<file path="src/rtl/mem_bus_arbiter_pkg.sv">
// mem_bus_arbiter_pkg: shared encodings and constants for the memory bus arbiter
package mem_bus_arbiter_pkg;
    localparam int WORD_WIDTH = 32;
    localparam logic [WORD_WIDTH-1:0] ZERO_WORD = '0;
    localparam logic [31:0] BUS_ERR_DATA = 32'hDEAD_BEEF;
    localparam logic [3:0] BE_WORD = 4'hF;
    typedef enum logic [1:0] {MB_IDLE, MB_ST, MB_LD, MB_IF} mb_state_t;
endpackage

</file>
<file path="src/rtl/mem_bus_arbiter_fetch_buffer.sv">
// mem_bus_arbiter_fetch_buffer: one-entry instruction buffer tagged by fetch address
module mem_bus_arbiter_fetch_buffer
    import mem_bus_arbiter_pkg::*;
#(
    parameter int W = WORD_WIDTH
) (
    input  logic         clk,
    input  logic         rst,
    input  logic [W-1:0] pc,
    input  logic         fill,
    input  logic [W-1:0] fill_tag,
    input  logic [W-1:0] fill_data,
    input  logic         inval,
    output logic         hit,
    output logic [W-1:0] data
);
    logic         valid;
    logic [W-1:0] tag;
    always_ff @(posedge clk or negedge rst) begin
        if (!rst) begin
            valid <= 1'b0;
            tag   <= '0;
            data  <= '0;
        end else if (fill) begin
            valid <= 1'b1;
            tag   <= fill_tag;
            data  <= fill_data;
        end else if (inval) begin
            valid <= 1'b0;
        end
    end
    assign hit = valid && (tag == pc);
endmodule

</file>
<file path="src/rtl/mem_bus_arbiter.sv">
// mem_bus_arbiter: merges fetch, load and store ports onto one req/ack word bus
module mem_bus_arbiter
    import mem_bus_arbiter_pkg::*;
#(
    parameter int W       = WORD_WIDTH,
    parameter int TIMEOUT = 255
) (
    input  logic         clk,
    input  logic         rst,
    input  logic [W-1:0] pc,
    output logic [W-1:0] read_inst,
    input  logic         load_en,
    input  logic [W-1:0] l_addr,
    output logic [W-1:0] l_data,
    input  logic         store_en,
    input  logic [W-1:0] s_addr,
    input  logic [W-1:0] s_data,
    input  logic [3:0]   s_be,
    output logic         if_stall,
    output logic         mem_stall,
    output logic         bus_req,
    output logic         bus_we,
    output logic [W-1:0] bus_addr,
    output logic [W-1:0] bus_wdata,
    output logic [3:0]   bus_be,
    input  logic         bus_ack,
    input  logic [W-1:0] bus_rdata,
    output logic         bus_err
);
    localparam int CW = $clog2(TIMEOUT + 1);
    mb_state_t    state;
    logic [CW-1:0] tmo_cnt;
    logic         load_done, store_done;
    logic [W-1:0] ld_addr_q, st_addr_q;
    logic         ld_hit, st_hit, fb_hit, tmo, finish;
    logic [W-1:0] rd;
    // a done flag only counts while the core still presents the same address
    assign ld_hit    = load_done && (l_addr == ld_addr_q);
    assign st_hit    = store_done && (s_addr == st_addr_q);
    assign tmo       = tmo_cnt == CW'(TIMEOUT - 1);
    assign finish    = state != MB_IDLE && (bus_ack || tmo);
    assign rd        = bus_ack ? bus_rdata : W'(BUS_ERR_DATA);
    assign mem_stall = (store_en && !st_hit) || (load_en && !ld_hit);
    assign if_stall  = !fb_hit;
    mem_bus_arbiter_fetch_buffer #(.W(W)) u_fetch_buffer (
        .clk       (clk),
        .rst       (rst),
        .pc        (pc),
        .fill      (finish && state == MB_IF),
        .fill_tag  (bus_addr),
        .fill_data (rd),
        .inval     (1'b0),
        .hit       (fb_hit),
        .data      (read_inst)
    );
    always_ff @(posedge clk or negedge rst) begin
        if (!rst) begin
            state      <= MB_IDLE;
            tmo_cnt    <= '0;
            bus_req    <= 1'b0;
            bus_we     <= 1'b0;
            bus_addr   <= '0;
            bus_wdata  <= '0;
            bus_be     <= '0;
            bus_err    <= 1'b0;
            l_data     <= '0;
            load_done  <= 1'b0;
            store_done <= 1'b0;
            ld_addr_q  <= '0;
            st_addr_q  <= '0;
        end else begin
            if (!load_en || l_addr != ld_addr_q) load_done <= 1'b0;
            if (!store_en || s_addr != st_addr_q) store_done <= 1'b0;
            case (state)
                MB_IDLE: begin
                    tmo_cnt <= '0;
                    if (store_en && !st_hit) begin
                        state     <= MB_ST;
                        bus_req   <= 1'b1;
                        bus_we    <= 1'b1;
                        bus_addr  <= s_addr;
                        bus_wdata <= s_data;
                        bus_be    <= s_be;
                        st_addr_q <= s_addr;
                    end else if (load_en && !ld_hit) begin
                        state     <= MB_LD;
                        bus_req   <= 1'b1;
                        bus_we    <= 1'b0;
                        bus_addr  <= l_addr;
                        bus_wdata <= W'(ZERO_WORD);
                        bus_be    <= BE_WORD;
                        ld_addr_q <= l_addr;
                    end else if (!fb_hit) begin
                        state     <= MB_IF;
                        bus_req   <= 1'b1;
                        bus_we    <= 1'b0;
                        bus_addr  <= pc;
                        bus_wdata <= W'(ZERO_WORD);
                        bus_be    <= BE_WORD;
                    end
                end
                default: begin
                    if (finish) begin
                        state   <= MB_IDLE;
                        bus_req <= 1'b0;
                        tmo_cnt <= '0;
                        if (!bus_ack) bus_err <= 1'b1;
                        if (state == MB_ST) store_done <= 1'b1;
                        if (state == MB_LD) begin
                            l_data    <= rd;
                            load_done <= 1'b1;
                        end
                    end else begin
                        tmo_cnt <= tmo_cnt + CW'(1);
                    end
                end
            endcase
        end
    end
endmodule

</file>
<file path="config.mk">
export PLATFORM = asap7
export DESIGN_NAME = mem_bus_arbiter
export DESIGN_NICKNAME = d
export VERILOG_FILES = /design/src/rtl/mem_bus_arbiter_pkg.sv /design/src/rtl/mem_bus_arbiter_fetch_buffer.sv /design/src/rtl/mem_bus_arbiter.sv
export SDC_FILE = /design/constraint.sdc
export NUM_CORES = 1
export LEC_CHECK = 0
export BUFFER_PORTS_ARGS = -buffer_cell BUFx2_ASAP7_75t_R
export CORE_MARGIN = 1
export CORE_UTILIZATION = 41
export CORNER = BC
export DETAILED_ROUTE_END_ITERATION = 8
export PLACE_DENSITY = 0.68
export SLEW_MARGIN = 5
export SYNTH_ARGS = -nofsm -noshare
export SYNTH_HDL_FRONTEND = slang
export SYNTH_HIERARCHICAL = 1
export SYNTH_MINIMUM_KEEP_SIZE = 0
export SYNTH_SLANG_ARGS = --single-unit
</file>
<file path="constraint.sdc">
# times in ps, capacitances in fF
create_clock -name clk -period 310 [get_ports clk]
set_input_delay 62 -clock clk [delete_from_list [all_inputs] [get_ports clk]]
set_output_delay 62 -clock clk [all_outputs]
set_load 1 [all_outputs]
</file>
======== Yosys cells after proc, flatten, opt, wreduce, memory -nomap -nowiden ========
Cells that the tools add are included.
Widths: inputs -> output; s select.
storage, ports and cells
  logic and storage cells ................. 89
  output and inout bits ................... 137
  bits of input ports ..................... 169
  flip-flop bits (word level) ............. 244
operators by class
  bitwise gates (word level) .............. 3
  reduce and logical (&&, ||, !) cells .... 25
  equality and inequality tests ........... 11
  add/sub/neg operators ................... 1
  muxes and demuxes ....................... 33
operator list
  operator             number
  $mux 32              7
  $eq 32x32->1         3
  $ne 32x32->1         2
  $mux 1               16
  $mux 8               2
  $mux 4               3
  $mux 2               5
  $reduce_and 3->1     3
  $add 8x1->8 const B  1
  $eq 8x8->1 const B   1
  $logic_and 1x1->1    7
  $reduce_and 2->1     3
  $logic_not 1->1      5
  $eq 2x2->1 const B   2
  $logic_or 1x1->1     4
  $ne 4x4->1 const B   1
  $reduce_bool 2->1    2
  $ne 3x1->1 const B   1
  $not 1->1            3
  $eq 2x1->1 const B   1
  $logic_not 2->1      1

======== Longest topological paths before layout ========
Gate-level depths: netlist of run 1.
  depth after elaboration ................. 7
  depth in mapped cells ................... 10
  gate-level depth less buffers ........... 8

======== Modules after synthesis ========
Netlist of run 1, hierarchy kept.
modules (own cells, without submodules)
  module                        area an instance (um^2)  seq. area each (um^2)  times used  cells an instance
  mem_bus_arbiter               137.475                  67.855                 1           907
  mem_bus_arbiter_fetch_buffer  44.950                   24.640                 1           291

======== Least setup slack after synthesis of run 1 ========
No wires, ideal clock.
  path type ............................... input port to output port
  start point ............................. input s_addr[12]
  end point ............................... output mem_stall
  setup slack ............................. 18.9 ps
  arrival ................................. 229.1 ps
  required time ........................... 248.0 ps
  cell stages on the path ................. 7
  path buffers ............................ 2
  cells stage by stage .................... XNOR2x2 > OR4x1 > OR5x1 > OR4x2 > BUFx6f > BUFx3 > AO21x1
on the way
  longest elaborated chain between the ends .. 5
RTL lines
  what               RTL line               text
  from (decl)        mem_bus_arbiter.sv:16  input logic [W-1:0] s_addr,
  $eq 32x32->1       mem_bus_arbiter.sv:39  assign st_hit = store_done && (s_addr == st_addr_q);
  $logic_and 1x1->1  mem_bus_arbiter.sv:39
  $logic_not 1->1    mem_bus_arbiter.sv:43  assign mem_stall = (store_en && !st_hit) || (load_en && !ld_hit);
  $logic_and 1x1->1  mem_bus_arbiter.sv:43
  $logic_or 1x1->1   mem_bus_arbiter.sv:43
  to (decl)          mem_bus_arbiter.sv:20  output logic mem_stall,
No other way between the ends.

======== Worst setup path after layout of run 1 ========
  start point ............................. register ld_addr_q[15]
  end point ............................... output mem_stall
on the way
  longest elaborated chain between the ends .. 5
RTL lines
  what                    RTL line               text
  from (decl)             mem_bus_arbiter.sv:34  logic [W-1:0] ld_addr_q, st_addr_q;
  from (signal assigned)  mem_bus_arbiter.sv:92  ld_addr_q <= l_addr;
  $eq 32x32->1            mem_bus_arbiter.sv:38  assign ld_hit = load_done && (l_addr == ld_addr_q);
  $logic_and 1x1->1       mem_bus_arbiter.sv:38
  $logic_not 1->1         mem_bus_arbiter.sv:43
  $logic_and 1x1->1       mem_bus_arbiter.sv:43
  $logic_or 1x1->1        mem_bus_arbiter.sv:43
No other way between the ends.

==> flow_metrics.tcl, run 1 <==
set metrics [dict create \
    portBuffers 305 \
    numCtsBuffers 30 \
    gp_congestion 0.589 \
    finalWorstSetupSlack_ps -35.0 \
    clockBufferDepth 3 \
    power_density_nw_per_um2 25600 \
    netlist_area_um2 182 \
    async_flop_share_pct 100 \
    final_common_cell "BUFx2" \
    cts_tree "done" \
    first_iter_violations 374 \
    yosys.cell_types.count 39 \
    synthXorXnorAreaFrac_pct 5.27 \
    finalMaxSlewViolations 0 \
    postRouteAntennaNets 0 \
    grt_max_degree 76 \
    critPathCaptureType "primary output" \
    tightest_slew_ps 221 \
    placed_area_um2 221 \
    die_area_um2 533 \
    hold_class "in -> reg" \
    p_int_mw 4.12 \
    core_area_um2 438 \
    ys_ff_latch 244 \
    gr-total-overflow 0 \
    ys_warn_count 33 \
    power_frac_comb_pct 44.4 \
    drv_cap 0 \
    swShare_pct 32.5 \
    finClkSkew_ps 8.80 \
    dieHeight_um 23.1 \
    drive_above_1_share_pct 42.8 \
    seq_area_frac_synth_pct 50.7 \
    cp_slowest_cell "DFFASRHQNx1" \
    diodes 0 \
    viasPerCell 7.10 \
    ctsRootBufferMaster "BUFx4" \
    critPathMaxFanout 5 \
    synth_fa_ha_area_share_pct 0 \
    critPathArrivalTime_ps 283 \
    finalCritPeriodShare_pct 111 \
    timing.slew.headroom_pct 31.0 \
    cellLeakagePower_nw 119 \
    design_area_um2 238 \
    cts.sinks 244 \
    crit_type "reg -> out" \
    clk_pin_slew_ps 13 \
    violations "setup timing" \
    p_sw_mw 1.98 \
    grt_pass1_vias 13100 \
    crit_path_cell_trace "BUFx3, OAI22x1, OR5x1, OR5x1, OA31x2, AO21x1, BUFx3" \
    m4WireLength_um 648 \
    syn2layout_area_growth_pct 30.6 \
    first_pass_iters 6 \
    nets 2059 \
    pin_count 306 \
    synthSimpleGateAreaFrac_pct 14.3 \
    p_clk_share_pct 18.9 \
    slowest_delay_ps 50 \
    ir_worst_vdd_v 0.00895 \
    groute.usage.overall_pct 11.0 \
    wl_per_cell_um 2.41 \
    cp.required_ps 248 \
    fin_setup_tns_ps -41.2 \
    die_x_um 23.1 \
    finalSetupViolCount 2 \
    outcome "complete, but fails checks" \
    period_minus_slack_ps 345 \
    synth_flop_cell "DFFASRHQNx1" \
    wirelength_um 4980 \
    hold_violations 0 \
    drc 0 \
    max_freq_mhz 2900 \
    cp-start-kind "register" \
    m3_length_um 2360 \
    synth-compound-area-share_pct 22.5 \
    grt_pass1_wl_um 7430 \
    dp_hpwl_um 3690 \
    synth_comb_area_leader "compound AO/OA/AOI/OAI gates" \
    clk_latency_ps 80 \
    initial_core_util_pct 41.7 \
    final_util_pct 54.4 \
    syn_area_per_cell_um2 0.152 \
    vias 14700 \
    wl_m2_um 1740 \
    rsz0062_at_grt "yes" \
    htreeDepth 1 \
    seqPwrFrac_pct 36.7 \
    layout_common_cells "BUFx2, DFFASRHQNx1, TIEHIx1" \
    pre_cts_slack_ps -5.23 \
    fp-row-count 77 \
    synthCells 1198 \
]
stage by stage:
step / power, mW / hold slack [ps] / std cells
after floorplan: 4.13 / 37.1 / 1440
after global placement: 4.77 / 38.2 / 1899
after detailed placement: 4.79 / 38.6 / 1899
after CTS: 6.02 / 0.0150 / 2034
final: 6.10 / 6.28 / 2067
after global routing: 6.29 / 0.562 / 2067
state kept, by name, indices dropped and copies added (netlist names), 2 cells and up:
register	flops
bus_addr	32
bus_be	4
bus_wdata	32
l_data	32
ld_addr_q	32
st_addr_q	32
state	2
tmo_cnt	8
u_fetch_buffer/data	32
u_fetch_buffer/tag	32
cell type report:
type / count / area (µm²)
fill: 2255 / 200
sequential: 244 / 92.5
multi-input combinational: 731 / 76.8
timing repair buffer: 491 / 38.7
tie: 245 / 10.7
clock buffer: 52 / 8.40
inverter: 147 / 6.44
tap: 154 / 4.49
clock inverter: 3 / 0.292
synth_stat cells (8+ instances only):
cell / n / share of area (%)
AO21x1: 146 / 7.0
AND2x2: 50 / 2.4
AO22x1: 41 / 2.9
XNOR2x2: 32 / 2.8
BUFx2: 53 / 2.1
OA22x2: 8 / 0.64
XOR2x2: 17 / 1.5
OA21x2: 97 / 5.4
NAND2x1: 45 / 2.2
OR2x2: 56 / 2.7
OAI22x1: 11 / 0.88
DFFASRHQNx1: 244 / 51
AO32x1: 65 / 4.2
INVx1: 147 / 3.5
OR3x1: 10 / 0.48
AND3x1: 18 / 0.86
NOR2x1: 73 / 3.5
AND4x1: 9 / 0.50
OR4x1: 11 / 0.62
BUFx3: 10 / 0.48
power by group through the flow:
stage	logic, mW	registers (mW)	clock network (mW)
2_1_floorplan	1.88	2.25	0
4_1_cts	2.61	2.25	1.16
3_5_place_dp	2.50	2.29	0
5_1_grt	2.83	2.26	1.20
6_report	2.71	2.24	1.15
3_3_place_gp	2.49	2.28	0
timing repair:
item | in CTS | in global routing
setup buffers | 22 | 21
pin swaps | 15 | 6
resized for setup | 3 | 0
endpoints found under the hold margin | 72 | 14
setup endpoints to repair | 2 | 2
hold buffers | 58 | 13
layer usage:
layer	track usage, %	vias up	share of wire (%)
M1	-	5208	-
M2	26.0	8082	35
M3	21.7	1169	47
M4	3.23	220	13
M5	3.13	2	4.6
M6	0	0	0
M7	0	-	0
kinds of logic (layout without fill, tap and decap cells):
logic type             count (synthesis)  count (layout)
AO/OA/AOI/OAI                        385             385
XOR/XNOR                              59              59
buffers and inverters                220             693
flip-flops                           244             244
other                                  3             245
AND/OR/NAND/NOR                      287             287
critical path, delay by kind of cell (launching register included):
kind	cells	cell delay, ps
AND/OR/NAND/NOR	2	69
AO/OA/AOI/OAI	3	52
buffers and inverters	2	33
flip-flops	1	50
final timing paths:
check,slack (ps),cells past startpoint,to,from
max,-35,7,mem_stall,ld_addr_q[15]
min,6,2,ld_addr_q[9],l_addr[9]
max reg2reg,9,10,ld_addr_q[7],st_addr_q[10]
min reg2reg,39,1,u_fetch_buffer/valid,u_fetch_buffer/valid
max in group asynchronous,166,4,u_fetch_buffer/data[30],rst
min in group asynchronous,7,3,st_addr_q[24],rst
No activity file was read; power rests on OpenSTA's default activity.
==> inputs of run 2 (changes only) <==
- ABC_AREA: not set -> 1
- BUFFER_PORTS_ARGS: -buffer_cell BUFx2_ASAP7_75t_R -> not set
- DONT_BUFFER_PORTS: not set -> 1
- PLACE_DENSITY: 0.68 -> 0.62
- SLEW_MARGIN: 5 -> not set
==> flow_metrics.tcl, run 2 <==
set metrics [dict create \
    groute.usage.overall_pct 9.90 \
    holdPathEnd "l_data[29]" \
    tightest_slew_ps 216 \
    first_iter_violations 247 \
    cellLeakagePower_nw 116 \
    grt_pass1_wl_um 7370 \
    ys_warn_count 33 \
    wirelength_um 5000 \
    synth_flop_cell "DFFASRHQNx1" \
    fillers 2559 \
    synth_top_area_share_pct 44.7 \
    htreeDepth 1 \
    holdCritStartpoint "bus_rdata[29]" \
    dieHeight_um 24.5 \
    ctsRootBufferMaster "BUFx8" \
    ff2ff_setup_slack_ps 30 \
    crit_path_cell_trace "XOR2x2, NAND2x1, NOR2x1, NAND2x1, NOR2x1, NAND2x1, OAI21x1, NAND2x2, BUFx6f" \
    netlist_area_um2 207 \
    outcome "finished, final reports clean" \
    finalCritPeriodShare_pct 97.2 \
    worst_hold_slack_ps 5.87 \
    drive_above_1_share_pct 18.7 \
    syn2layout_area_growth_pct 14.6 \
    slowest_delay_ps 50 \
    critPathMaxFanout 3 \
    wl_m2_um 1780 \
    place_inst 1909 \
    postRouteAntennaNets 0 \
    critPathCaptureType "primary output" \
    crit_type "reg -> out" \
    fp-row-count 82 \
    clk_pin_slew_ps 14 \
    nets 2049 \
    timing.slew.headroom_pct 32.5 \
    yosys-top-cells-area "DFFASRHQNx1, NAND2x1, INVx1" \
    layout.cells.non_filler 2052 \
    syn_area_per_cell_um2 0.135 \
    portBuffers 0 \
    ys_ff_latch 244 \
    dp_hpwl_um 3740 \
    synthCells 1536 \
    cp_slowest_cell "DFFASRHQNx1" \
    hold_class "in -> reg" \
    r2r_start "u_fetch_buffer/tag[9]" \
    async_flop_share_pct 100 \
    layout_common_cells "INVx1, NAND2x1, DFFASRHQNx1, TIEHIx1, NOR2x1" \
    multi_input_area_um2 96.0 \
    period_minus_slack_ps 301 \
    m3_length_um 2320 \
    pin_count 306 \
    ir_worst_vdd_v 0.00767 \
    yosysTopAreaCell "DFFASRHQNx1" \
    seqCellArea_um2 92.5 \
    cts_tree "done" \
    r2r_cells 12 \
    clk_latency_ps 64 \
    drc 0 \
    die_area_um2 599 \
    rsz0062_at_grt "yes" \
    initial_core_util_pct 41.7 \
    hold_violations 0 \
    core_area_um2 496 \
    diodes 0 \
    power_density_nw_per_um2 25000 \
    seq_area_frac_synth_pct 44.7 \
    finalSetupViolCount 0 \
    wl_per_cell_um 2.44 \
    cpMostUsedCell "NAND2x1" \
    gp_congestion 0.578 \
    m4WireLength_um 617 \
    worstReg2RegEnd "bus_addr[22]" \
    viasPerCell 6.80 \
    drv_cap 0 \
    final_common_cell "INVx1" \
    cp.required_ps 248 \
    finClkSkew_ps 5.92 \
    cts.sinks 244 \
    grt_pass1_vias 12800 \
    grt_max_degree 167 \
    critPathArrivalTime_ps 239 \
    gr-total-overflow 0 \
    synth.most_common_cell "INVx1" \
    max_freq_mhz 3320 \
    yosys-top-cells-count "INVx1, NAND2x1, DFFASRHQNx1, NOR2x1, OAI21x1" \
    finalPower_mw 5.94 \
    finalMaxSlewViolations 0 \
    hold_path_depth 3 \
    die_x_um 24.5 \
    clockBufferDepth 3 \
    first_pass_iters 4 \
    yosys.cell_types.count 28 \
    vias 14000 \
    numCtsBuffers 15 \
    cp-start-kind "register" \
]
[run 2: power by group]
| group | switching (mW) | total, mW | internal (mW) |
|---|---|---|---|
| Clock | 0.431 | 0.952 | 0.521 |
| Combinational | 1.42 | 2.60 | 1.18 |
| Sequential | 0.439 | 2.38 | 1.94 |
| Total | 2.29 | 5.94 | 3.65 |
[run 2: final cells by class]
class / instances / area share, %
clock buffers: 22 / 2.42
clock inverters: 3 / 0.105
inverters: 302 / 5.58
multi-input cells: 917 / 40.5
flip-flops and latches: 244 / 39.0
well taps: 164 / 2.02
tie cells: 245 / 4.52
repair buffers: 155 / 5.87
[run 2: per-layer routing]
metal	track usage [%]	vias up	share of wire, %
M1	-	5126	-
M2	21.9	7770	36
M3	19.5	886	46
M4	4.26	175	12
M5	3.05	0	5.6
M6	0	0	0
M7	0	-	0
[run 2: kinds of logic (layout without fill, tap and decap cells)]
group | after synthesis | in the layout | share of synthesized area (%)
AOI/OAI and AO/OA | 300 | 300 | 16.2
xor gates and xnor gates | 89 | 89 | 6.90
buffers and inverters | 372 | 482 | 9.02
DFF | 244 | 244 | 44.7
other | 3 | 245 | 0.0634
and+or+nand+nor | 528 | 528 | 23.1
[run 2: worst max-delay path by stage]
stage,startpoint,to,slack [ps],cells past startpoint
floorplan,s_addr[27],ld_addr_q[10],42,14
global placement,s_addr[30],bus_wdata[8],34,10
detailed placement,s_addr[30],bus_wdata[31],33,10
CTS,ld_addr_q[21],mem_stall,2,9
global route,ld_addr_q[21],mem_stall,-2,9
finish,ld_addr_q[7],mem_stall,9,9
[run 2: metrics by stage]
stage | instance area, µm² | setup WS, ps | util, % | setup TNS [ps]
finish | 237 | 8.54 | 47.8 | 0
global route | 237 | -1.76 | 47.8 | -1.76
CTS | 236 | 1.53 | 47.6 | 0
detailed placement | 222 | 32.9 | 44.8 | 0
global placement | 222 | 34.2 | 44.8 | 0
floorplan | 218 | 42.1 | - | 0
[run 2: timing repair]
| item | 4_1_cts | 5_1_grt |
|---|---|---|
| hold endpoints to repair | 134 | 1 |
| hold buffers | 102 | 1 |
| gates resized for setup | 0 | 4 |
| pin swaps | 1 | 3 |
| setup endpoints to repair | 1 | 3 |
| setup buffers | 6 | 9 |
[run 2: worst max-delay path: cells and delay by family, from the launching register on]
kind | cells | cell delay, ps
xor gates and xnor gates | 1 | 25
and+or+nand+nor | 6 | 68
AOI/OAI and AO/OA | 1 | 15
buffers and inverters | 1 | 14
DFF | 1 | 50
==> inputs of run 3 (changes only) <==
- clock period: 310 -> 380 ps (I/O delays scaled with it)
==> flow_metrics.tcl, run 3 (same netlist as run 2, synthesis figures left out) <==
set metrics [dict create \
    outcome "finished, final reports clean" \
    drv_cap 0 \
    finalSetupViolCount 0 \
    gp_congestion 0.582 \
    portBuffers 0 \
    grt_pass1_wl_um 7060 \
    wl_per_cell_um 2.49 \
    slowest_delay_ps 51 \
    layout_common_cells "INVx1, NAND2x1, DFFASRHQNx1, TIEHIx1, NOR2x1" \
    drc 0 \
    grt_pass1_vias 12300 \
    critPathCaptureType "primary output" \
    cp.depth 9 \
    tightest_slew_ps 307 \
    path_buf_inv 1 \
    cp.required_ps 304 \
    grt_max_degree 211 \
    cts.sinks 244 \
    cp-endpoint "mem_stall" \
    dieHeight_um 24.5 \
    clk_latency_ps 66 \
    hold_class "in -> async" \
    core_area_um2 496 \
    swShare_pct 38.7 \
    m3_length_um 2190 \
    nets 1921 \
    layout.cells.non_filler 1924 \
    p_sw_mw 1.85 \
    drive_above_1_share_pct 12.6 \
    syn2layout_area_growth_pct 9.69 \
    hold_violations 0 \
    first_iter_violations 247 \
    use_m3_pct 18.6 \
    critPathArrivalTime_ps 248 \
    grt_use_m4_pct 5.03 \
    r2r_cells 12 \
    vias 13200 \
    cp_top_family "simple AND/OR/NAND/NOR gates" \
    cp_slowest_cell "DFFASRHQNx1" \
    critPathMaxFanout 3 \
    groute.usage.overall_pct 9.53 \
    ctsRootBufferMaster "BUFx8" \
    numCtsBuffers 15 \
    fin_setup_tns_ps 0 \
    p_clk_share_pct 16.7 \
    crit_path_cell_trace "XOR2x2, NAND2x1, NOR2x1, NAND2x1, NOR2x1, NAND2x1, OAI21x1, NAND2x2, BUFx3" \
    ir_worst_vdd_v 0.00649 \
    power_frac_comb_pct 42.3 \
    die_x_um 24.5 \
    wl_m2_um 1640 \
    top_usage_layer "M2" \
    r2r_start "st_addr_q[12]" \
    max_freq_mhz 3090 \
    finalCritPeriodShare_pct 85.3 \
    viasPerCell 6.87 \
    pin_count 306 \
    gr-total-overflow 0 \
    finClkSkew_ps 6.28 \
    die_area_um2 599 \
    clk_pin_slew_ps 14 \
    worstReg2RegEnd "ld_addr_q[21]" \
    place_inst 1896 \
    initial_core_util_pct 41.7 \
    cellLeakagePower_nw 109 \
    cts_tree "done" \
    post_cts_resized 0 \
    cp-start-kind "register" \
    final_common_cell "INVx1" \
    first_pass_iters 4 \
    clockBufferDepth 3 \
    seqPwrFrac_pct 41.0 \
    htreeDepth 1 \
    power_density_nw_per_um2 21000 \
    ff2ff_setup_slack_ps 87 \
    postRouteAntennaNets 0 \
    period_minus_slack_ps 324 \
    p_int_mw 2.92 \
    wirelength_um 4800 \
    cpMostUsedCell "NAND2x1" \
    rsz0062_at_grt "no" \
    critPathLaunch "st_addr_q[12]" \
    m2_usage_pct 20.0 \
    diodes 0 \
    finalMaxSlewViolations 0 \
    crit_type "reg -> out" \
    dp_hpwl_um 3680 \
    timing.slew.headroom_pct 4.13 \
    fp-row-count 82 \
    m4WireLength_um 669 \
]
-- run 3: cell types whose count changed in the layout (fill, tap and decap cells not counted), sizes merged --
| cell | previous run | this run |
|---|---|---|
| BUF | 177 | 50 |
| INV | 305 | 304 |
-- run 3: worst min-delay path by stage --
stage | startpoint | end | slack, ps | cells past startpoint
floorplan | bus_wdata[0] | bus_wdata[0] | 36 | 1
CTS | s_data[12] | bus_wdata[12] | 6 | 2
finish | rst | ld_addr_q[31] | 10 | 1
global placement | bus_wdata[28] | bus_wdata[28] | 37 | 1
detailed placement | bus_wdata[13] | bus_wdata[13] | 38 | 1
global route | s_data[11] | bus_wdata[11] | 4 | 2
-- run 3: power groups by stage --
stage	combinational, mW	clock, mW	sequential [mW]
6_report	2.02	0.798	1.96
5_1_grt	2.13	0.833	1.98
4_1_cts	2.03	0.808	1.96
3_5_place_dp	2.02	0	1.98
3_3_place_gp	2.00	0	1.98
2_1_floorplan	1.83	0	1.93
-- run 3: per-stage QoR --
stage | power [mW] | util [%] | setup slack, ps | hold WS, ps | area [µm²]
after CTS | 4.80 | 45.6 | 51.8 | 6.18 | 226
after detailed placement | 4.00 | 44.3 | 73.0 | 37.6 | 220
after floorplan | 3.76 | - | 98.1 | 36.3 | 218
after global placement | 3.97 | 44.3 | 73.4 | 37.2 | 220
final | 4.77 | 45.8 | 55.9 | 9.60 | 227
after global routing | 4.94 | 45.8 | 43.0 | 3.84 | 227
-- run 3: timing repair --
item | in CTS | in global routing
setup buffers | 0 | 0
hold buffers | 1 | 0
endpoints found under the hold margin | 34 | 0
-- run 3: layout make-up --
cell class	instances	area [µm²]
clock buffers	23	5.96
clock inverters	2	0.190
fillers	2567	269
inverters	302	13.2
multi-input cells	917	95.8
flip-flops and latches	244	92.5
well taps	164	4.78
tie cells	245	10.7
repair buffers	27	3.81
-- run 3: worst register-to-register path: stages, from the launching register on --
cell and delay [ps]:
DFFASRHQNx1 51, XOR2x2 26, NAND2x1 10, NOR2x1 11
NAND2x1 13, NOR2x1 11, NAND2x1 10, OAI21x1 16
NAND2x1 20, OR2x2 37, BUFx6f 35, NAND2x1 28
OAI21x1 8
-- run 3: metal layers --
layer,vias up,share of wire [%]
M1,4870,-
M2,7365,34
M3,797,46
M4,187,14
M5,2,6.3
M6,0,0
M7,-,0
